This design was run with modified .lib files in place of the original ASAP7 PDK's. Gate delays, capacitances and power were changed (see the excerpt below), so these are not the results of the original ASAP7. The PDK's .lef, .gds and wire RC files are unchanged.

`config.mk`:
```
export PLATFORM = asap7
export DESIGN_NAME = pc_seq
export DESIGN_NICKNAME = d
export VERILOG_FILES = /design/src/rtl/pc_seq_pkg.sv /design/src/rtl/pc_seq_ras.sv /design/src/rtl/pc_seq.sv
export SDC_FILE = /design/constraint.sdc
export NUM_CORES = 1
export LEC_CHECK = 0
export BUFFER_PORTS_ARGS = -buffer_cell BUFx4_ASAP7_75t_R
export CORE_ASPECT_RATIO = 0.75
export CORE_MARGIN = 1.2
export CORE_UTILIZATION = 60
export CORNER = TC
export CTS_CLUSTER_SIZE = 30
export DETAILED_ROUTE_END_ITERATION = 6
export PLACE_DENSITY = 0.81
export REMOVE_ABC_BUFFERS = 1
export SYNTH_ARGS = -nofsm -noshare
export SYNTH_HDL_FRONTEND = slang
export SYNTH_SLANG_ARGS = --single-unit
export TC_NLDM_LIB_FILES = /design/modified/asap7sc7p5t_AO_RVT_TT_nldm_211120.lib /design/modified/asap7sc7p5t_INVBUF_RVT_TT_nldm_220122.lib /design/modified/asap7sc7p5t_OA_RVT_TT_nldm_211120.lib /design/modified/asap7sc7p5t_SIMPLE_RVT_TT_nldm_211120.lib /design/modified/asap7sc7p5t_SEQ_RVT_TT_nldm_220123.lib
```
`constraint.sdc`:
```
# times in ps, capacitances in fF
create_clock -name CLK -period 490 [get_ports CLK]
set_input_delay 73.5 -clock CLK [delete_from_list [all_inputs] [get_ports CLK]]
set_output_delay 73.5 -clock CLK [all_outputs]
set_load 5 [all_outputs]
```
`src/rtl/pc_seq_pkg.sv`:
```
// Shared types for the program-counter sequencer: default widths, PC and offset types,
// and the offset sign-extension helper.
package pc_seq_pkg;

    localparam int PC_W_DEF  = 10;
    localparam int OFF_W_DEF = 7;

    typedef logic [PC_W_DEF-1:0]         pc_t;
    typedef logic signed [OFF_W_DEF-1:0] off_t;

    // A size cast of a signed operand replicates its sign bit.
    function automatic pc_t sext_off(input off_t off);
        return pc_t'(off);
    endfunction

endpackage

```
`src/rtl/pc_seq_ras.sv`:
```
// Return-address stack: circular buffer with a top pointer and an occupancy count.
// A push while full overwrites the oldest entry and leaves the count at DEPTH.
module pc_seq_ras
    import pc_seq_pkg::*;
#(
    parameter int DEPTH = 4,
    parameter int W     = PC_W_DEF
) (
    input  logic         CLK,
    input  logic         init,
    input  logic         push,
    input  logic         pop,
    input  logic [W-1:0] din,
    output logic [W-1:0] dout,
    output logic         empty,
    output logic         full
);

    localparam int PW = $clog2(DEPTH);
    localparam int CW = PW + 1;

    logic [W-1:0]  mem [DEPTH];
    logic [PW-1:0] top;
    logic [PW-1:0] top_inc;
    logic [CW-1:0] count;

    assign top_inc = top + 1'b1;
    assign dout    = mem[top];
    assign empty   = (count == '0);
    assign full    = (count == CW'(DEPTH));

    always_ff @(posedge CLK) begin
        if (init) begin
            top   <= '0;
            count <= '0;
        end else if (push) begin
            top   <= top_inc;
            count <= full ? count : count + 1'b1;
        end else if (pop && !empty) begin
            top   <= top - 1'b1;
            count <= count - 1'b1;
        end
    end

    // Entry storage needs no reset; stale contents are unreachable once count is 0.
    always_ff @(posedge CLK) begin
        if (!init && push) begin
            mem[top_inc] <= din;
        end
    end

endmodule

```
`src/rtl/pc_seq.sv`:
```
// Program-counter sequencer: prioritised jump/branch/call/return with a return-address
// stack and sticky halt/overflow/underflow flags. Define PC_SEQ_BRK_EN for a breakpoint.
module pc_seq
    import pc_seq_pkg::*;
#(
    parameter int PC_W      = PC_W_DEF,
    parameter int OFF_W     = OFF_W_DEF,
    parameter int HALT_ADDR = 63,
    parameter int BR_SKIP   = 2,
    parameter int RAS_DEPTH = 4
) (
    input  logic             CLK,
    input  logic             init,
    input  logic             stall,
    input  logic             jump_en,
    input  logic             branch_en,
    input  logic             call_en,
    input  logic             ret_en,
    input  logic [OFF_W-1:0] counter,
`ifdef PC_SEQ_BRK_EN
    input  logic             brk_we,
    input  logic [PC_W-1:0]  brk_addr,
`endif
    output logic             halt,
    output logic [PC_W-1:0]  PC,
    output logic             ras_ovf,
    output logic             ras_unf
);

    localparam logic [PC_W-1:0] HALT_PC = PC_W'(HALT_ADDR);
    localparam logic [PC_W-1:0] BR_INC  = PC_W'(BR_SKIP);

    logic [PC_W-1:0] offset;
    logic [PC_W-1:0] pc_nxt;
    logic            halt_nxt;
    logic            ovf_nxt;
    logic            unf_nxt;
    logic            ras_push;
    logic            ras_pop;
    logic [PC_W-1:0] ras_dout;
    logic            ras_empty;
    logic            ras_full;
    logic            brk_hit;

    assign offset = PC_W'(signed'(counter));

`ifdef PC_SEQ_BRK_EN
    logic [PC_W-1:0] brk;
    logic            brk_vld;

    always_ff @(posedge CLK) begin
        if (init) begin
            brk_vld <= 1'b0;
        end else if (brk_we) begin
            brk     <= brk_addr;
            brk_vld <= 1'b1;
        end
    end

    assign brk_hit = brk_vld && (PC == brk);
`else
    assign brk_hit = 1'b0;
`endif

    always_comb begin
        pc_nxt   = PC;
        halt_nxt = halt;
        ovf_nxt  = ras_ovf;
        unf_nxt  = ras_unf;
        ras_push = 1'b0;
        ras_pop  = 1'b0;
        if (!halt) begin
            if (PC > HALT_PC) begin
                halt_nxt = 1'b1;
            end else if (brk_hit && !stall) begin
                halt_nxt = 1'b1;
            end else if (!stall) begin
                if (ret_en) begin
                    if (ras_empty) begin
                        unf_nxt  = 1'b1;
                        halt_nxt = 1'b1;
                    end else begin
                        pc_nxt  = ras_dout;
                        ras_pop = 1'b1;
                    end
                end else if (call_en) begin
                    ras_push = 1'b1;
                    ovf_nxt  = ras_ovf | ras_full;
                    pc_nxt   = PC + offset;
                end else if (jump_en) begin
                    pc_nxt = PC + offset;
                end else if (branch_en) begin
                    pc_nxt = PC + BR_INC;
                end else begin
                    pc_nxt = PC + 1'b1;
                end
            end
        end
    end

    always_ff @(posedge CLK) begin
        if (init) begin
            PC      <= '0;
            halt    <= 1'b0;
            ras_ovf <= 1'b0;
            ras_unf <= 1'b0;
        end else begin
            PC      <= pc_nxt;
            halt    <= halt_nxt;
            ras_ovf <= ovf_nxt;
            ras_unf <= unf_nxt;
        end
    end

    pc_seq_ras #(
        .DEPTH (RAS_DEPTH),
        .W     (PC_W)
    ) u_ras (
        .CLK   (CLK),
        .init  (init),
        .push  (ras_push),
        .pop   (ras_pop),
        .din   (PC + 1'b1),
        .dout  (ras_dout),
        .empty (ras_empty),
        .full  (ras_full)
    );

endmodule

```
`asap7_excerpts/config.mk`:
```
# Some lines of asap7/config.mk
# The design's config.mk overrides what is set with ?=.
export DONT_USE_CELLS          = *x1p*_ASAP7* *xp*_ASAP7*
export DONT_USE_CELLS          += SDF* ICG*
export PLACE_DENSITY ?= 0.60
export MIN_ROUTING_LAYER       ?= M2
export MIN_CLK_ROUTING_LAYER   ?= M4
export MAX_ROUTING_LAYER       ?= M7
```
`asap7_excerpts/tech.lef`:
```
# Some lines of asap7/lef/asap7_tech_1x_201209.lef
LAYER M2
  TYPE ROUTING ;
  DIRECTION HORIZONTAL ;
  WIDTH 0.018 ;
  PITCH 0.045 0.036 ;
END M2
LAYER M3
  TYPE ROUTING ;
  DIRECTION VERTICAL ;
  PITCH 0.036 ;
  WIDTH 0.018 ;
END M3
LAYER M4
  TYPE ROUTING ;
  DIRECTION HORIZONTAL ;
  PITCH 0.048 ;
  WIDTH 0.024 ;
END M4
LAYER M5
  TYPE ROUTING ;
  DIRECTION VERTICAL ;
  PITCH 0.048 ;
  WIDTH 0.024 ;
END M5
LAYER M6
  TYPE ROUTING ;
  DIRECTION HORIZONTAL ;
  PITCH 0.064 ;
  WIDTH 0.032 ;
END M6
LAYER M7
  TYPE ROUTING ;
  DIRECTION VERTICAL ;
  PITCH 0.064 ;
  WIDTH 0.032 ;
  TYPE ROUTING ;
  DIRECTION VERTICAL ;
END M7
# Some lines of asap7/lef/asap7sc7p5t_28_R_1x_220121a.lef
SITE asap7sc7p5t
  CLASS CORE ;
  SIZE 0.054 BY 0.270 ;
END asap7sc7p5t
```
`asap7_excerpts/setRC.tcl`:
```
# Some lines of asap7/setRC.tcl
# kohm/um and fF/um, for estimates until the routed wires are extracted.
set_layer_rc -layer M2 -resistance 4.62311E-02 -capacitance 1.84542E-01
set_layer_rc -layer M3 -resistance 3.63251E-02 -capacitance 1.53955E-01
set_layer_rc -layer M4 -resistance 2.03083E-02 -capacitance 1.89434E-01
set_layer_rc -layer M5 -resistance 1.93005E-02 -capacitance 1.71593E-01
set_layer_rc -layer M6 -resistance 1.18619E-02 -capacitance 1.76146E-01
set_layer_rc -layer M7 -resistance 1.25311E-02 -capacitance 1.47030E-01
set_wire_rc -signal -resistance 3.23151E-02 -capacitance 1.73323E-01
set_wire_rc -clock -resistance 5.13971E-02 -capacitance 1.44549E-01
```
`asap7_excerpts/modified/cells.lib`:
```
/* modified .lib: these are not the original PDK's values */
/* An excerpt, not the whole library; the values are the modified ones that the flow read. Cells:
   for some kinds of gate, the type with the most total area after synthesis (run 1). It also covers
   part of the worst setup path after layout (run 1). Some of that path's arcs have their delay
   table, with only the index points near the path's slews and loads. Where several tables fit an
   arc's edges, the slowest sets its delay; tables that set no delay on this path are left out.
   Further tables are examples, with their first few index points only. All files have the units and
   conditions of the first. Everything else is left out. */
/* /design/modified/asap7sc7p5t_AO_RVT_TT_nldm_211120.lib (modified) */
library (asap7sc7p5t_AO_RVT_TT_nldm_211120) {
  delay_model : table_lookup;
  capacitive_load_unit (1,ff);
  leakage_power_unit : "1pW";
  time_unit : "1ps";
  voltage_unit : "1V";
  nom_voltage : 0.7;
  lu_table_template (delay_template_7x7_x1) {
    variable_1 : input_net_transition;
    variable_2 : total_output_net_capacitance;
  }
  cell (AO21x1_ASAP7_75t_R) {
    area : 0.08748;
    leakage_power () {
      value : 65.5198;
    }
    pin (Y) {
      direction : output;
      function : "(A1 * A2) + (B)";
    }
    pin (A1) {
      direction : input;
      capacitance : 0.639429;
    }
    pin (A2) {
      direction : input;
      capacitance : 0.655523;
    }
    pin (B) {
      direction : input;
      capacitance : 0.656348;
    }
  }
  cell (AO221x1_ASAP7_75t_R) {
    area : 0.1458;
    pin (Y) {
      direction : output;
      function : "(A1 * A2) + (B1 * B2) + (C)";
      timing () {
        related_pin : "B2";
        timing_sense : positive_unate;
        timing_type : combinational;
        when : "(A1 * !A2 * B1 * !C)";
        cell_fall (delay_template_7x7_x1) {
          index_1 ("10, 20");
          index_2 ("2.88, 5.76");
          values ( \
            "38.658, 49.0751", \
            "41.5435, 51.9585" \
          );
        }
      }
    }
    pin (A1) {
      direction : input;
      capacitance : 0.542696;
    }
    pin (A2) {
      direction : input;
      capacitance : 0.503247;
    }
    pin (B1) {
      direction : input;
      capacitance : 0.595511;
    }
    pin (B2) {
      direction : input;
      capacitance : 0.557697;
    }
    pin (C) {
      direction : input;
      capacitance : 0.553907;
    }
  }
  cell (AOI221x1_ASAP7_75t_R) {
    area : 0.20412;
    pin (Y) {
      direction : output;
      function : "(!A1 * !B1 * !C) + (!A1 * !B2 * !C) + (!A2 * !B1 * !C) + (!A2 * !B2 * !C)";
      timing () {
        related_pin : "B2";
        timing_sense : negative_unate;
        timing_type : combinational;
        when : "(A1 * !A2 * B1 * !C)";
        cell_rise (delay_template_7x7_x1) {
          index_1 ("10, 20, 40");
          index_2 ("0.72, 1.44");
          values ( \
            "15.029, 19.292", \
            "17.6363, 21.941", \
            "21.5335, 26.5821" \
          );
        }
      }
    }
    pin (A1) {
      direction : input;
      capacitance : 1.01462;
    }
    pin (A2) {
      direction : input;
      capacitance : 0.960781;
    }
    pin (B1) {
      direction : input;
      capacitance : 1.01425;
    }
    pin (B2) {
      direction : input;
      capacitance : 0.967271;
    }
    pin (C) {
      direction : input;
      capacitance : 0.999642;
    }
  }
}
/* /design/modified/asap7sc7p5t_INVBUF_RVT_TT_nldm_220122.lib (modified) */
library (asap7sc7p5t_INVBUF_RVT_TT_nldm_211120) {
  lu_table_template (delay_template_7x7_x1) {
    variable_1 : input_net_transition;
    variable_2 : total_output_net_capacitance;
  }
  cell (BUFx6f_ASAP7_75t_R) {
    area : 0.1458;
    leakage_power () {
      value : 249.656;
    }
    pin (Y) {
      direction : output;
      function : "A";
      timing () {
        related_pin : "A";
        timing_sense : positive_unate;
        timing_type : combinational;
        cell_rise (delay_template_7x7_x1) {
          index_1 ("5, 10");
          index_2 ("2.88, 5.76");
          values ( \
            "16.1578, 18.8214", \
            "18.0619, 20.72" \
          );
        }
      }
    }
    pin (A) {
      direction : input;
      capacitance : 1.74416;
    }
  }
  cell (INVx1_ASAP7_75t_R) {
    area : 0.04374;
    leakage_power () {
      value : 34.788;
    }
    pin (Y) {
      direction : output;
      function : "!A";
      timing () {
        related_pin : "A";
        timing_sense : negative_unate;
        timing_type : combinational;
        cell_fall (delay_template_7x7_x1) {
          index_1 ("40, 80");
          index_2 ("1.44, 2.88, 5.76, 11.52");
          values ( \
            "19.2484, 26.5499, 37.8529, 57.9474", \
            "25.6153, 35.8523, 50.9139, 73.4791" \
          );
        }
      }
    }
    pin (A) {
      direction : input;
      capacitance : 0.750113;
    }
  }
}
/* /design/modified/asap7sc7p5t_OA_RVT_TT_nldm_211120.lib (modified) */
library (asap7sc7p5t_OA_RVT_TT_nldm_211120) {
  lu_table_template (delay_template_7x7_x1) {
    variable_1 : input_net_transition;
    variable_2 : total_output_net_capacitance;
  }
  power_lut_template (power_template_7x7_x1) {
    variable_1 : input_transition_time;
    variable_2 : total_output_net_capacitance;
  }
  cell (OA21x2_ASAP7_75t_R) {
    area : 0.10206;
    leakage_power () {
      value : 126.254;
    }
    pin (Y) {
      direction : output;
      function : "(A1 * B) + (A2 * B)";
      timing () {
        related_pin : "A1";
        timing_sense : positive_unate;
        timing_type : combinational;
        cell_rise (delay_template_7x7_x1) {
          index_1 ("5, 10, 20");
          index_2 ("1.44, 2.88, 5.76");
          values ( \
            "12.2002, 14.3334, 18.0357", \
            "13.0799, 15.2116, 18.9094", \
            "14.9946, 17.0939, 20.7982" \
          );
        }
      }
      internal_power () {
        related_pin : "B";
        when : "(!A1 * A2)";
        rise_power (power_template_7x7_x1) {
          index_1 ("5, 10");
          index_2 ("1.44, 2.88, 5.76");
          values ( \
            "0.204242, 0.214112, 0.224126", \
            "0.199888, 0.20946, 0.21973" \
          );
        }
      }
    }
    pin (A1) {
      direction : input;
      capacitance : 0.665621;
    }
    pin (A2) {
      direction : input;
      capacitance : 0.701869;
    }
    pin (B) {
      direction : input;
      capacitance : 0.687185;
    }
  }
}
/* /design/modified/asap7sc7p5t_SIMPLE_RVT_TT_nldm_211120.lib (modified) */
library (asap7sc7p5t_SIMPLE_RVT_TT_nldm_211120) {
  lu_table_template (delay_template_7x7_x1) {
    variable_1 : input_net_transition;
    variable_2 : total_output_net_capacitance;
  }
  power_lut_template (power_template_7x7_x1) {
    variable_1 : input_transition_time;
    variable_2 : total_output_net_capacitance;
  }
  cell (AND2x2_ASAP7_75t_R) {
    area : 0.08748;
    leakage_power () {
      value : 67.4037;
    }
    pin (Y) {
      direction : output;
      function : "(A * B)";
    }
    pin (A) {
      direction : input;
      capacitance : 0.512326;
    }
    pin (B) {
      direction : input;
      capacitance : 0.557901;
    }
  }
  cell (AND3x1_ASAP7_75t_R) {
    area : 0.08748;
    pin (Y) {
      direction : output;
      function : "(A * B * C)";
      timing () {
        related_pin : "B";
        timing_sense : positive_unate;
        timing_type : combinational;
        cell_fall (delay_template_7x7_x1) {
          index_1 ("20, 40");
          index_2 ("0.72, 1.44, 2.88");
          values ( \
            "13.0405, 14.8094, 18.0401", \
            "16.412, 18.246, 21.5496" \
          );
        }
      }
    }
    pin (A) {
      direction : input;
      capacitance : 0.62514;
    }
    pin (B) {
      direction : input;
      capacitance : 0.586196;
    }
    pin (C) {
      direction : input;
      capacitance : 0.585427;
    }
  }
  cell (FAx1_ASAP7_75t_R) {
    area : 0.20412;
    leakage_power () {
      value : 120.948;
    }
    pin (CON) {
      direction : output;
      function : "(!A * !B) + (!A * !CI) + (!B * !CI)";
    }
    pin (SN) {
      direction : output;
      function : "(A * B * !CI) + (A * !B * CI) + (!A * B * CI) + (!A * !B * !CI)";
    }
    pin (A) {
      direction : input;
      capacitance : 1.75388;
    }
    pin (B) {
      direction : input;
      capacitance : 1.91684;
    }
    pin (CI) {
      direction : input;
      capacitance : 1.43468;
    }
  }
  cell (MAJx2_ASAP7_75t_R) {
    area : 0.13122;
    pin (Y) {
      direction : output;
      function : "(A * B) + (A * C) + (B * C)";
      timing () {
        related_pin : "C";
        timing_sense : positive_unate;
        timing_type : combinational;
        when : "(!A * B)";
        cell_fall (delay_template_7x7_x1) {
          index_1 ("20, 40");
          index_2 ("1.44, 2.88");
          values ( \
            "28.4455, 31.6464", \
            "33.1396, 36.3304" \
          );
        }
      }
    }
    pin (A) {
      direction : input;
      capacitance : 0.573713;
    }
    pin (B) {
      direction : input;
      capacitance : 1.0826;
    }
    pin (C) {
      direction : input;
      capacitance : 0.92065;
    }
  }
  cell (NAND2x1_ASAP7_75t_R) {
    area : 0.08748;
    leakage_power () {
      value : 40.1436;
    }
    pin (Y) {
      direction : output;
      function : "(!A) + (!B)";
      timing () {
        related_pin : "A";
        timing_sense : negative_unate;
        timing_type : combinational;
        cell_rise (delay_template_7x7_x1) {
          index_1 ("5, 10");
          index_2 ("0.72, 1.44");
          values ( \
            "6.74512, 8.67185", \
            "7.86013, 9.8501" \
          );
        }
      }
      internal_power () {
        related_pin : "B";
        rise_power (power_template_7x7_x1) {
          index_1 ("5, 10");
          index_2 ("0.72, 1.44, 2.88");
          values ( \
            "0.232674, 0.24193, 0.249426", \
            "0.22352, 0.230772, 0.23916" \
          );
        }
      }
    }
    pin (A) {
      direction : input;
      capacitance : 0.970379;
    }
    pin (B) {
      direction : input;
      capacitance : 0.970524;
    }
  }
  cell (NOR2x1_ASAP7_75t_R) {
    area : 0.08748;
    leakage_power () {
      value : 44.3139;
    }
    pin (Y) {
      direction : output;
      function : "(!A * !B)";
      timing () {
        related_pin : "A";
        timing_sense : negative_unate;
        timing_type : combinational;
        cell_rise (delay_template_7x7_x1) {
          index_1 ("5, 10, 20");
          index_2 ("0.72, 1.44");
          values ( \
            "8.16661, 10.6354", \
            "9.48967, 11.9779", \
            "11.5903, 14.3591" \
          );
        }
      }
    }
    pin (A) {
      direction : input;
      capacitance : 1.04141;
    }
    pin (B) {
      direction : input;
      capacitance : 1.05787;
    }
  }
  cell (OR3x1_ASAP7_75t_R) {
    area : 0.08748;
    leakage_power () {
      value : 44.4539;
    }
    pin (Y) {
      direction : output;
      function : "(A) + (B) + (C)";
    }
    pin (A) {
      direction : input;
      capacitance : 0.697981;
    }
    pin (B) {
      direction : input;
      capacitance : 0.652613;
    }
    pin (C) {
      direction : input;
      capacitance : 0.652951;
    }
  }
  cell (OR4x1_ASAP7_75t_R) {
    area : 0.10206;
    pin (Y) {
      direction : output;
      function : "(A) + (B) + (C) + (D)";
      timing () {
        related_pin : "D";
        timing_sense : positive_unate;
        timing_type : combinational;
        cell_fall (delay_template_7x7_x1) {
          index_1 ("5, 10");
          index_2 ("0.72, 1.44");
          values ( \
            "29.3392, 32.5958", \
            "30.1477, 33.3942" \
          );
        }
      }
    }
    pin (A) {
      direction : input;
      capacitance : 0.703487;
    }
    pin (B) {
      direction : input;
      capacitance : 0.651189;
    }
    pin (C) {
      direction : input;
      capacitance : 0.646377;
    }
    pin (D) {
      direction : input;
      capacitance : 0.669334;
    }
  }
  cell (XNOR2x2_ASAP7_75t_R) {
    area : 0.16038;
    leakage_power () {
      value : 99.3455;
    }
    pin (Y) {
      direction : output;
      function : "(A * B) + (!A * !B)";
      timing () {
        related_pin : "A";
        timing_sense : positive_unate;
        timing_type : combinational;
        when : "B";
        cell_rise (delay_template_7x7_x1) {
          index_1 ("5, 10, 20");
          index_2 ("1.44, 2.88, 5.76");
          values ( \
            "16.5346, 19.3251, 24.1172", \
            "17.4064, 20.1965, 24.9896", \
            "19.1039, 21.8848, 26.66" \
          );
        }
      }
    }
    pin (A) {
      direction : input;
      capacitance : 1.0991;
    }
    pin (B) {
      direction : input;
      capacitance : 1.06259;
    }
  }
}
/* /design/modified/asap7sc7p5t_SEQ_RVT_TT_nldm_220123.lib (modified) */
library (asap7sc7p5t_SEQ_RVT_TT_nldm_220123) {
  lu_table_template (delay_template_7x7) {
    variable_1 : input_net_transition;
    variable_2 : total_output_net_capacitance;
  }
  power_lut_template (passive_power_template_7x1) {
    variable_1 : input_transition_time;
  }
  cell (DFFHQNx1_ASAP7_75t_R) {
    area : 0.2916;
    leakage_power () {
      value : 151.626;
    }
    pin (QN) {
      direction : output;
      function : "IQN";
      timing () {
        related_pin : "CLK";
        timing_sense : non_unate;
        timing_type : rising_edge;
        cell_rise (delay_template_7x7) {
          index_1 ("40, 80");
          index_2 ("5.76, 11.52");
          values ( \
            "51.7067, 66.3685", \
            "56.3178, 70.9764" \
          );
        }
      }
    }
    pin (CLK) {
      direction : input;
      capacitance : 0.560188;
      internal_power () {
        when : "(!D * !QN)";
        fall_power (passive_power_template_7x1) {
          index_1 ("5, 10");
          values ( \
            "1.09029, 1.08377" \
          );
        }
      }
    }
    pin (D) {
      direction : input;
      capacitance : 0.65941;
    }
    ff (IQN,IQNN) {
      clocked_on : "CLK";
      next_state : "!D";
    }
  }
}
```
(results with the modified .lib)
; ---- Word level (Yosys, flattened, before mapping)
; Memory sizes are Yosys's and may differ from the RTL's. A register that Yosys moved wholly into a read port is not among the register bits.
; Index checks and enable logic that the tools add are counted.
; W data, S select, Z words.
[classes]
add_sub_neg = 7
order_cmp = 1
n_eq_ne = 3
mux = 29
bitwise_logic = 5
n_reduce_logical = 10
[op_table]
columns = operator, count
row1 = $mux W10, 5
row2 = $mux W1, 17
row3 = $add A10 B1 Y10 const B, 1
row4 = $add A10 B10 Y10, 1
row5 = $add A10 B2 Y10 const B, 1
row6 = $gt A10 B6 Y1 const B, 1
row7 = $reduce_and A5 Y1, 2
row8 = $mux W3, 3
row9 = $mux W2, 4
row10 = $ne A2 B2 Y1 const B, 2
row11 = $not A1 Y1, 4
row12 = $reduce_and A4 Y1, 1
row13 = $add A3 B1 Y3 const B, 1
row14 = $eq A3 B3 Y1 const B, 1
row15 = $logic_not A3 Y1, 1
row16 = $sub A3 B1 Y3 const B, 1
row17 = $add A2 B1 Y2 const B, 1
row18 = $logic_and A1 B1 Y1, 2
row19 = $logic_not A1 Y1, 2
row20 = $reduce_and A2 Y1, 1
row21 = $reduce_bool A2 Y1, 1
row22 = $sub A2 B1 Y2 const B, 1
row23 = $or A1 B1 Y1, 1
[totals]
register_bits = 18
ram_bits = 40
in_bits = 14
word_cells = 62
n_memories = 1
[mem_list]
columns = memory, words, word_bits, rd, rd_clocked_by_memory_dff, write_ports, line_no
row1 = u_ras.mem, 4, 10, 1, 1, 1, pc_seq_ras.sv:22  ; logic [W-1:0] mem [DEPTH];

; ---- Logic depth before layout (Yosys ltp)
; Gate-level depths: netlist (run 1).
[depth]
word_depth = 11
mapped_depth = 10
mapped_depth_nobuf = 10

; ---- Hierarchy
; Synthesis (run 1) repeated with hierarchy kept, for this count alone.
[hier_totals]
cells_unflattened = 451
hier_area_um2 = 54.631
[modules_own_cells]
columns = module, n_inst, cells_each, area_per_inst_um2, seq_area_each_um2
row1 = pc_seq_ras, 1, 252, 31.712, 13.705
row2 = pc_seq, 1, 199, 22.920, 3.791

; ---- Least setup slack after synthesis (run 1)
; OpenSTA, ideal clock, no wires.
[synth_timing]
kind = reg2reg
startpoint = register PC[1]
endpoint = register PC[8]
setup_time_ps = 11.7
arrival_time_ps = 290.2
t_required_ps = 478.3
slack_ps = 188.2
path_stages_with_launch = 10
n_path_buf = 0
path_cell_list = DFFHQNx1 -> INVx1 -> FAx1 -> INVx1 -> MAJx2 -> AO221x1 -> AND5x1 -> AOI21x1 -> OA211x2 -> NOR2x1
[synth_between]
elab_chain_len = 5
[synth_lines]
columns = item, line_no
row1 = "start, declared", pc_seq.sv:25  ; output logic [PC_W-1:0] PC,
row2 = "start signal, assigned", pc_seq.sv:108  ; PC <= pc_nxt;
row3 = $add A10 B1 Y10 / $add A10 B2 Y10 (equally long branches), "pc_seq.sv:95, pc_seq.sv:93"
row4 = $mux W10, pc_seq.sv:92  ; end else if (branch_en) begin
row5 = $mux W10, pc_seq.sv:90  ; end else if (jump_en) begin
row6 = $mux W10, pc_seq.sv:86  ; end else if (call_en) begin
row7 = $mux W10, pc_seq.sv:78  ; if (ret_en) begin
; Several ways; a longest one is shown, not always the timed one.
; A chain may end at the register's enable or synchronous reset.

; ---- Worst setup path in the final report (run 1)
[layout_timing]
startpoint = register PC[0]
endpoint = register PC[6]
; Same word-level chain as after synthesis.

; ---- Cells and area after synthesis (run 1), for the excerpt's cell types
[synth_cells_by_type]
columns = cell_type, count, total_area_um2
row1 = DFFHQNx1, 60, 17.496
row2 = OA21x2, 54, 5.511
row3 = NAND2x1, 45, 3.937
row4 = XNOR2x2, 15, 2.406
row5 = AO21x1, 26, 2.274
row6 = INVx1, 44, 1.925
row7 = AND2x2, 16, 1.400
row8 = NOR2x1, 15, 1.312
row9 = OR3x1, 14, 1.225
row10 = BUFx6f, 7, 1.021
row11 = AND3x1, 10, 0.875
row12 = FAx1, 2, 0.408
row13 = MAJx2, 3, 0.394
row14 = OR4x1, 3, 0.306
row15 = AOI221x1, 1, 0.204
row16 = AO221x1, 1, 0.146
row17 = types not in the excerpt (26), 89, 10.264
row18 = all cells, 405, 51.103

; ---- Slew, load and delay along the final worst setup path (run 1)
; With extracted wires. A load is pins plus wire; the timer also models wire resistance, so a delay can differ from the table's value at that load.
[layout_launch]
kind = reg2reg
launch_clock_arrival_ps = 77.8
[layout_path_arcs]
columns = cell_type, pins, edge_in_out, wire_delay_in_ps, in_slew_ps, fanout, load_cap_fF, cell_delay_ps, t_out_ps
row1 = DFFHQNx1, CLK to QN, rise to rise, 0.0, 40.5, 11, 9.26, 60.4, 138.2
row2 = INVx1, A to Y, rise to fall, 0.4, 58.2, 8, 6.25, 45.4, 184.0
row3 = AND2x2, A to Y, fall to fall, 0.5, 58.4, 1, 1.47, 24.2, 208.6
row4 = FAx1, CI to CON, fall to rise, 0.1, 7.7, 1, 0.80, 18.0, 226.7
row5 = INVx1, A to Y, rise to fall, 0.0, 41.2, 3, 2.74, 26.0, 252.8
row6 = MAJx2, C to Y, fall to fall, 0.2, 30.1, 2, 1.86, 31.7, 284.6
row7 = AO221x1, B2 to Y, fall to fall, 0.2, 13.0, 4, 3.94, 43.0, 327.8
row8 = AND3x1, B to Y, fall to fall, 0.7, 35.4, 1, 0.77, 15.7, 344.3
row9 = OR4x1, D to Y, fall to fall, 0.1, 6.1, 1, 1.21, 31.7, 376.0
row10 = AOI221x1, B2 to Y, fall to rise, 0.1, 14.9, 1, 0.92, 17.4, 393.5
[layout_path_end]
arrival_time_ps = 393.6
t_required_ps = 553.3
slack_ps = 159.6

(results with the modified .lib)
==> results of run 1 <==
per-layer routing:
| layer | wire length [um] | share of wire | GRT usage |
|---|---|---|---|
| M7 | 0 | 0 | 0 |
| M6 | 0 | 0 | 0 |
| M5 | 18 | 0.020 | 0.0178 |
| M4 | 77 | 0.085 | 0.0270 |
| M3 | 434 | 0.48 | 0.164 |
| M2 | 370 | 0.41 | 0.202 |
cell usage in the layout, fill, tap and decap left out, drive strengths merged, types with 2 or more instances in the layout:
cell type and instances:
AO21 26, OAI21 2, OR4 5, OA21 54, AND2 20, OA211 25
AO22 4, AOI211 2, NAND2 46, NOR2 15, AND5 2, OR3 14
AND3 10, XOR2 2, OR2 10, XNOR2 15, MAJ 3, AND4 2
DFFHQN 60, FA 2, AOI21 8, BUF 41, INV 50, OR5 2
cell families (layout without fill, tap and decap cells):
| group | Yosys count | after routing | synth area share |
|---|---|---|---|
| AO/OA/AOI/OAI | 129 | 129 | 0.277 |
| AND/OR/NAND/NOR | 126 | 126 | 0.230 |
| buffers and inverters | 68 | 91 | 0.0819 |
| flip-flops | 60 | 60 | 0.342 |
| XOR/XNOR | 17 | 17 | 0.0534 |
| adder cells (fa/ha/maj) | 5 | 5 | 0.0157 |
cell usage after synthesis, types with 2 or more instances:
cell	instances	share of area
OR4x1	3	0.0060
AND2x4	4	0.011
XNOR2x2	15	0.047
AO22x1	4	0.010
OR3x1	14	0.024
OR4x2	2	0.0046
MAJx2	3	0.0077
BUFx6f	7	0.020
DFFHQNx1	60	0.34
AND2x2	16	0.027
OA21x2	54	0.11
FAx1	2	0.0080
AND3x1	10	0.017
AOI211x1	2	0.0068
XOR2x2	2	0.0063
OA211x2	25	0.057
NOR2x1	15	0.026
AO21x1	26	0.045
OR5x1	2	0.0046
INVx1	44	0.038
INVx2	3	0.0034
OR2x2	10	0.017
BUFx2	11	0.016
OAI21x1	2	0.0046
NAND2x1	45	0.077
AOI21x1	8	0.018
power by group:
group / switching (W) / internal (W) / total (W)
clock: 0.0000618 / 0.0000678 / 0.000130
sequential: 0.0000501 / 0.000409 / 0.000459
combinational: 0.000130 / 0.000195 / 0.000325
total: 0.000242 / 0.000672 / 0.000913
layout make-up:
class | instances | area share
tap | 58 | 0.0306
multi-input combinational | 277 | 0.532
sequential | 60 | 0.316
timing repair buffer | 27 | 0.0496
clock inverter | 1 | 0.00132
clock buffer | 14 | 0.0293
inverter | 49 | 0.0411
stage by stage:
stage,std cells,utilization,total power [W],cell area [um^2],hold WS [ps]
3_3_place_gp,471,0.647,0.000793,53.6,35.4
3_5_place_dp,471,0.647,0.000797,53.6,36.7
2_1_floorplan,386,-,0.000751,49.2,34.3
4_1_cts,486,0.667,0.000914,55.3,17.7
6_report,486,0.667,0.000913,55.3,19.0
5_1_grt,486,0.667,0.000935,55.3,14.8
flip-flops by register name (all words and copies together) (netlist names), named ones only:
name,cells
u_ras.count,3
ras_ovf,1
ras_unf,1
u_ras.top,2
PC,10
u_ras.mem,40
halt,1
path summary, 6_finish.rpt:
check | startpoint | end | cells after the start | slack (ps)
worst max register to register | PC[0] | PC[6] | 9 | 160
worst min register to register | u_ras.mem[1][7] | u_ras.mem[1][7] | 1 | 36
worst max-delay path | PC[0] | PC[6] | 9 | 160
worst min-delay path | init | ras_ovf | 2 | 19
critical path, stage by stage, from the launching register on:
cell	delay (ps)
DFFHQNx1	60
INVx1	45
AND2x2	24
FAx1	18
INVx1	26
MAJx2	32
AO221x1	43
AND3x1	16
OR4x1	32
AOI221x1	17
==> impl_metrics.csv, run 1 <==
group,metric,value,unit
sta,finalHoldViolCount,0,
synth,synth_area,51.1,um^2
power_and_ir_drop,vdd_drop_max,7.62,mV
synth,ys_types,42,
sta,worst_slack,160,ps
sta,fin_crit_sh,0.674,
clock_tree,clockBufferDepth,2,
finish,multiInputGateArea,29.4,um^2
die,core_area,82.9,um^2
clock_tree,clk_pin_slew,41,ps
sta,clock_skew,8.22,ps
route,firstDrtPassIters,3,
route,vias,3543,
synth,synthArstFlopShare,0,
power_and_ir_drop,p_leak,30.7,nW
route,ant_nets,0,
worst_setup_path,worstPathMaxFanout,11,
die,io_pins,27,
clock_tree,postCtsHoldBufs,0,
die,die_x,13.1,um
die,die_area,136,um^2
sta,max_slew_margin,0.553,
clock_tree,h-tree-depth,3,
finish,drive_above_1_share,0.432,
route,routedWlPerCell,1.85,um
synth,synth_seq_cells,60,
sta,finalSetupViolCount,0,
route,drc,0,
power_and_ir_drop,powerDensity,16500,nW/um^2
worst_setup_path,crit_required,553,ps
die,initial_core_util,0.617,
finish,layout.nets,440,
worst_setup_path,crit_path_end_kind,"flip-flop",
worst_setup_path,criticalPathCategory,"reg -> reg",
route,drt_wl_total,901,um
sta,grt_setup_unrepaired,"no",
die,num_rows,29,
route,routed_via_density,7.29,
sta,slew_violations,0,
sta,layout_min_cycle_time,330,ps
route,drt_iter0_drc,56,
run,drv_cap,0,
finish,antenna_cells,0,
worst_setup_path,cp-start-kind,"flip-flop",
placed_design,io_buffers,26,
grt,overflow,0,
placed_design,dp_slack,171,ps
sta,worst_slew_pin_slew,143,ps
clock_tree,cts_resized,0,
synth,syn_area_per_cell,0.126,um^2
finish,fillers,442,
sta,fmax,3030,MHz
grt,grt_pass1_vias,3265,
worst_setup_path,worstPathArrival,394,ps
clock_tree,post-cts-setup-buffers,0,
placed_design,gp_congestion,0.552,
clock_tree,cts_sinks,60,
grt,grt_max_degree,27,
clock_tree,tritoncts,"built",
grt,grt_first_pass_wirelength,1500,um
synth,synth_ff_type,"DFFHQNx1",
finish,seqCellArea,17.5,um^2
grt,grt.total_usage,0.0847,
sta,final.setup.tns,0,ps
finish,syn_to_final_growth,8.25,%
clock_tree,cts_root_buffer,"BUFx2",
synth,ys.warnings.count,1,
synth,synthCells,405,
die,die_h,10.4,um
placed_design,dp_hpwl,655,um
hold_path,hold_class,"in -> reg",
outcome,status,"finished, final reports clean",
clock_tree,clk_latency,78,ps
clock_tree,cts_buffers,9,
synth,synth-seq-area-share,0.342,
Note: power is estimated with default switching activity, not from simulation.
==> run 2, diff against run 1 <==
--- a/config.mk
+++ b/config.mk
@@ -8,11 +8,11 @@
 export BUFFER_PORTS_ARGS = -buffer_cell BUFx4_ASAP7_75t_R
 export CORE_ASPECT_RATIO = 0.75
 export CORE_MARGIN = 1.2
-export CORE_UTILIZATION = 60
+export CORE_UTILIZATION = 55
 export CORNER = TC
 export CTS_CLUSTER_SIZE = 30
 export DETAILED_ROUTE_END_ITERATION = 6
-export PLACE_DENSITY = 0.81
+export PLACE_DENSITY = 0.78
 export REMOVE_ABC_BUFFERS = 1
 export SYNTH_ARGS = -nofsm -noshare
 export SYNTH_HDL_FRONTEND = slang
==> constraint.sdc (replaced) <==
# times in ps, capacitances in fF
create_clock -name CLK -period 280 [get_ports CLK]
set_input_delay 42 -clock CLK [delete_from_list [all_inputs] [get_ports CLK]]
set_output_delay 42 -clock CLK [all_outputs]
set_load 5 [all_outputs]
(results with the modified .lib)
==> run 2 against run 1 <==
  * Global-route usage is 0.30 points lower
  * Combinational power grew 89%
  * Worst hold slack worse by 5.0 ps
  * Largest power group unchanged
  * Critical endpoint is now u_ras.mem[3][2]
  * Largest cell class unchanged
  * Count of clock-buffer cells in the layout did not move
  * First-iteration DRC count up 1.8%
  * Die area is 7.2% higher
  * Sequential share of layout area is 0.72 points lower
  * Register-to-register slack worse by 150 ps
  * Critical path type unchanged
  * Final area grew 2.3%
  * Highest routed layer unchanged
  * Sequential power rose by 70%
  * Clock power is 81% higher
==> impl_metrics.csv, run 2 (synthesis results as in run 1) <==
group,metric,value,unit
die,num_rows,30,
sta,grt_setup_unrepaired,"no",
hold_path,hold_depth,3,
finish,reg.largest.list,"u_ras.mem: 40 flops, PC: 10 flops, u_ras.count: 3 flops",
clock_tree,clk_latency,73,ps
power_and_ir_drop,powerDensity,28800,nW/um^2
sta,clock_skew,4.69,ps
placed_design,gp_congestion,0.550,
worst_setup_path,criticalPathCategory,"reg -> reg",
route,drt_wl_total,941,um
route,vias,3616,
finish,regMostFlops,"u_ras.mem",
sta,fmax,3680,MHz
finish,fillers,507,
sta,finalSetupViolCount,0,
finish,most-common-layout-cells,"DFFHQNx1, OA21x2, NAND2x1",
placed_design,numPlacedInstances,485,
power_and_ir_drop,power,0.00163,W
route,drt_iter0_drc,57,
hold_path,hold_class,"in -> reg",
die,initial_core_util,0.570,
clock_tree,cts_sinks,60,
grt,grt_max_degree,20,
grt,overflow,0,
worst_setup_path,crit_required,344,ps
worst_setup_path,rr_worst_depth,8,
worst_setup_path,crit_path_end_kind,"flip-flop",
die,io_pins,27,
power_and_ir_drop,vdd_drop_max,12.1,mV
placed_design,dp_hpwl,686,um
clock_tree,cts_root_buffer,"BUFx4",
die,die_h,10.7,um
worst_setup_path,worstPathArrival,336,ps
die,die_area,145,um^2
placed_design,io_buffers,26,
route,drc,0,
grt,grt_first_pass_wirelength,1520,um
sta,worst_hold_slack,14.0,ps
worst_setup_path,worstPathMaxFanout,17,
finish,layout.nets,453,
sta,slew_violations,0,
clock_tree,post-cts-setup-buffers,0,
run,drv_cap,0,
finish,finalNonFillerCells,500,
sta,layout_min_cycle_time,272,ps
sta,worst_slew_pin_slew,135,ps
die,core_area,89.7,um^2
clock_tree,clockBufferDepth,2,
sta,final.setup.tns,0,ps
route,routedWlPerCell,1.88,um
finish,multiInputGateArea,29.4,um^2
clock_tree,cts_buffers,9,
grt,grt.total_usage,0.0816,
finish,drive_above_1_share,0.448,
sta,max_slew_margin,0.578,
route,routed_via_density,7.23,
finish,seqCellArea,17.5,um^2
clock_tree,h-tree-depth,3,
clock_tree,clk_pin_slew,24,ps
route,firstDrtPassIters,4,
clock_tree,tritoncts,"built",
finish,antenna_cells,0,
finish,largest_reg_flops,40,
finish,final_common_cell,"DFFHQNx1",
grt,grt_pass1_vias,3339,
finish,syn_to_final_growth,10.8,%
placed_design,dp_slack,2.85,ps
route,ant_nets,0,
sta,finalHoldViolCount,0,
sta,worst_slack,7.91,ps
sta,fin_crit_sh,0.972,
worst_setup_path,cp-start-kind,"flip-flop",
power_and_ir_drop,p_leak,32.0,nW
outcome,status,"finished, final reports clean",
die,die_x,13.5,um
## run 2: changes by cell type in the layout (fill, tap and decap cells not counted), sizes merged
cell / previous run / this run
BUF: 41 / 54
INV: 50 / 49
## run 2: layout make-up
type | instances | area share
Multi-Input combinational cell | 277 | 0.520
Inverter | 49 | 0.0402
Tap cell | 60 | 0.0309
Timing Repair Buffer | 40 | 0.0693
Sequential cell | 60 | 0.309
Clock buffer | 14 | 0.0307
## run 2: stage by stage
stage / area (um^2) / utilization
6_report: 56.6 / 0.631
4_1_cts: 56.6 / 0.631
3_5_place_dp: 54.8 / 0.611
5_1_grt: 56.6 / 0.631
3_3_place_gp: 54.8 / 0.611
2_1_floorplan: 49.2 / -
## run 2: final timing paths
kind                   start               to  slack, ps
max                    PC[9]  u_ras.mem[3][2]          8
min                     init          ras_ovf         14
max reg2reg            PC[9]  u_ras.mem[3][2]          8
min reg2reg  u_ras.mem[1][8]  u_ras.mem[1][8]         36
## run 2: power by group
part | internal (W) | switching, W | leakage, nW
Combinational | 0.000358 | 0.000255 | 21.9
Clock | 0.000132 | 0.000103 | 1.34
Sequential | 0.000717 | 0.0000644 | 8.77
## run 2: what timing repair did
action	in CTS	in global routing
endpoints found under the hold margin	3	0
hold buffers	1	0
resized for setup	0	0
## run 2: worst max-delay path: stages (launching register included)
cell and delay (ps):
DFFHQNx1 43, AND5x2 32, INVx3 10, OR4x2 46, INVx5 17, NAND2x2 9, OR3x1 69, NAND2x1 19
OA21x2 14
## run 2: routing by layer
metal / share of wire / track usage / wire length, um / vias to the layer above
M7: 0 / 0 / 0 / -
M6: 0 / 0 / 0 / 0
M4: 0.090 / 0.0291 / 85 / 20
M1: - / - / - / 1434
M5: 0.016 / 0.0146 / 15 / 0
M2: 0.42 / 0.194 / 397 / 1977
M3: 0.47 / 0.158 / 443 / 185
==> run 3, diff against run 2 <==
--- a/config.mk
+++ b/config.mk
@@ -12,7 +12,7 @@
 export CORNER = TC
 export CTS_CLUSTER_SIZE = 30
 export DETAILED_ROUTE_END_ITERATION = 6
-export PLACE_DENSITY = 0.78
+export PLACE_DENSITY = 0.8
 export REMOVE_ABC_BUFFERS = 1
 export SYNTH_ARGS = -nofsm -noshare
 export SYNTH_HDL_FRONTEND = slang
(results with the modified .lib)
==> run 3 against run 2 <==
  * Sequential power about the same
  * Critical endpoint is now u_ras.mem[0][1]
  * Die area unchanged
  * Critical path type unchanged
  * Wire length down 4.4%
==> impl_metrics.csv, run 3 (synthesis results as in run 1) <==
group,metric,value,unit
route,firstDrtPassIters,3,
clock_tree,cts_resized,0,
worst_setup_path,worstPathMaxFanout,17,
die,die_h,10.7,um
run,drv_cap,0,
die,die_x,13.5,um
route,drt_iter0_drc,116,
power_and_ir_drop,intPower,0.00118,W
clock_tree,clockBufferDepth,2,
sta,fin_crit_sh,0.967,
route,routedWlPerCell,1.79,um
finish,drive_above_1_share,0.441,
grt,overflow,0,
power_and_ir_drop,p_leak,31.8,nW
die,die_area,145,um^2
worst_setup_path,criticalPathCategory,"reg -> reg",
outcome,status,"finished, final reports clean",
die,num_rows,30,
finish,final_common_cell,"DFFHQNx1",
power_and_ir_drop,netSwitchingPower,0.000421,W
power_and_ir_drop,power,0.00160,W
finish,regMostFlops,"u_ras.mem",
sta,slew_violations,0,
worst_setup_path,crit_path_end_kind,"flip-flop",
finish,syn_to_final_growth,10.4,%
grt,grt_first_pass_wirelength,1490,um
power_and_ir_drop,power.share.sequential,0.487,
clock_tree,clk_pin_slew,24,ps
worst_setup_path,worstPathArrival,334,ps
sta,worst_slack,9.26,ps
route,drt_wl_total,900,um
finish,antenna_cells,0,
die,core_area,89.7,um^2
hold_path,hold_class,"in -> reg",
clock_tree,tritoncts,"built",
power_and_ir_drop,powerDensity,28400,nW/um^2
sta,layout_min_cycle_time,271,ps
clock_tree,cts_root_buffer,"BUFx4",
route,drc,0,
sta,worst_hold_slack,12.9,ps
clock_tree,cts_sinks,60,
placed_design,gp_congestion,0.540,
placed_design,dp_slack,5.42,ps
route,vias,3522,
finish,reg.largest.list,"u_ras.mem: 40 flops, PC: 10 flops, u_ras.count: 3 flops",
grt,grt_pass1_vias,3234,
sta,clock_skew,4.55,ps
power_and_ir_drop,p_comb_frac,0.382,
sta,max_slew_margin,0.585,
sta,grt_setup_unrepaired,"no",
sta,finalSetupViolCount,0,
worst_setup_path,cp-start-kind,"flip-flop",
finish,most-common-layout-cells,"DFFHQNx1, OA21x2, INVx1",
sta,worst_slew_pin_slew,133,ps
finish,layout.nets,453,
route,routed_via_density,7.02,
clock_tree,h-tree-depth,3,
placed_design,dp_hpwl,678,um
sta,fmax,3690,MHz
placed_design,io_buffers,26,
die,initial_core_util,0.570,
power_and_ir_drop,clockPowerShare,0.131,
power_and_ir_drop,switching_share,0.262,
clock_tree,cts_buffers,9,
finish,largest_reg_flops,40,
grt,grt_max_degree,21,
sta,finalHoldViolCount,0,
route,ant_nets,0,
power_and_ir_drop,vdd_drop_max,16.3,mV
clock_tree,clk_latency,73,ps
finish,fin_util,0.629,
worst_setup_path,crit_required,343,ps
die,io_pins,27,
grt,grt.total_usage,0.0793,
==> run 3: changes by cell type in the layout (fill, tap and decap cells not counted), sizes merged <==
cell and delta:
INV +4, BUF -2
==> run 3: path summary, 6_finish.rpt <==
check	startpoint	slack [ps]	cells after the start	to
worst max-delay path	PC[9]	9	8	u_ras.mem[0][1]
worst min-delay path	init	13	3	ras_ovf
worst max register to register	PC[9]	9	8	u_ras.mem[0][1]
worst min register to register	u_ras.mem[1][8]	36	1	u_ras.mem[1][8]
==> run 3: routing by layer <==
layer  vias up  track usage  wire length, um
M1        1436            -                -
M2        1901        0.197              398
M3         165        0.146              409
M4          20       0.0297               77
M5           0       0.0134               15
M6           0            0                0
M7           -            0                0
==> run 3: repair_timing <==
action	4_1_cts	5_1_grt
hold buffers	1	0
endpoints found under the setup margin	0	0
setup buffers	0	0
hold endpoints to repair	3	0
==> run 3: power groups by stage <==
stage	logic (W)	clock network, W	registers [W]
6_report	0.000613	0.000210	0.000781
3_3_place_gp	0.000607	0	0.000803
5_1_grt	0.000636	0.000221	0.000786
3_5_place_dp	0.000612	0	0.000805
4_1_cts	0.000614	0.000212	0.000782
2_1_floorplan	0.000498	0	0.000816
==> run 3: stage by stage <==
step | instance area, um^2 | TNS (ps) | instances
floorplan | 49.2 | -120 | 386
global placement | 54.8 | 0 | 485
detailed placement | 54.8 | 0 | 485
CTS | 56.4 | 0 | 502
global route | 56.4 | 0 | 502
finish | 56.4 | 0 | 502
==> run 3: final cells by class <==
class / instances / area (um^2)
fill: 484 / 33.2
inverter: 49 / 2.27
timing repair buffer: 40 / 3.92
multi-input combinational: 277 / 29.4
clock inverter: 4 / 0.175
sequential: 60 / 17.5
clock buffer: 12 / 1.39
tap: 60 / 1.75
==> run 3: critical path, cell delays in order, from the launching register on <==
cell      delay (ps)
DFFHQNx1          42
AND5x2            32
INVx3             10
OR4x2             45
INVx5             17
NAND2x2            9
OR3x1             66
NAND2x1           19
OA21x2            14
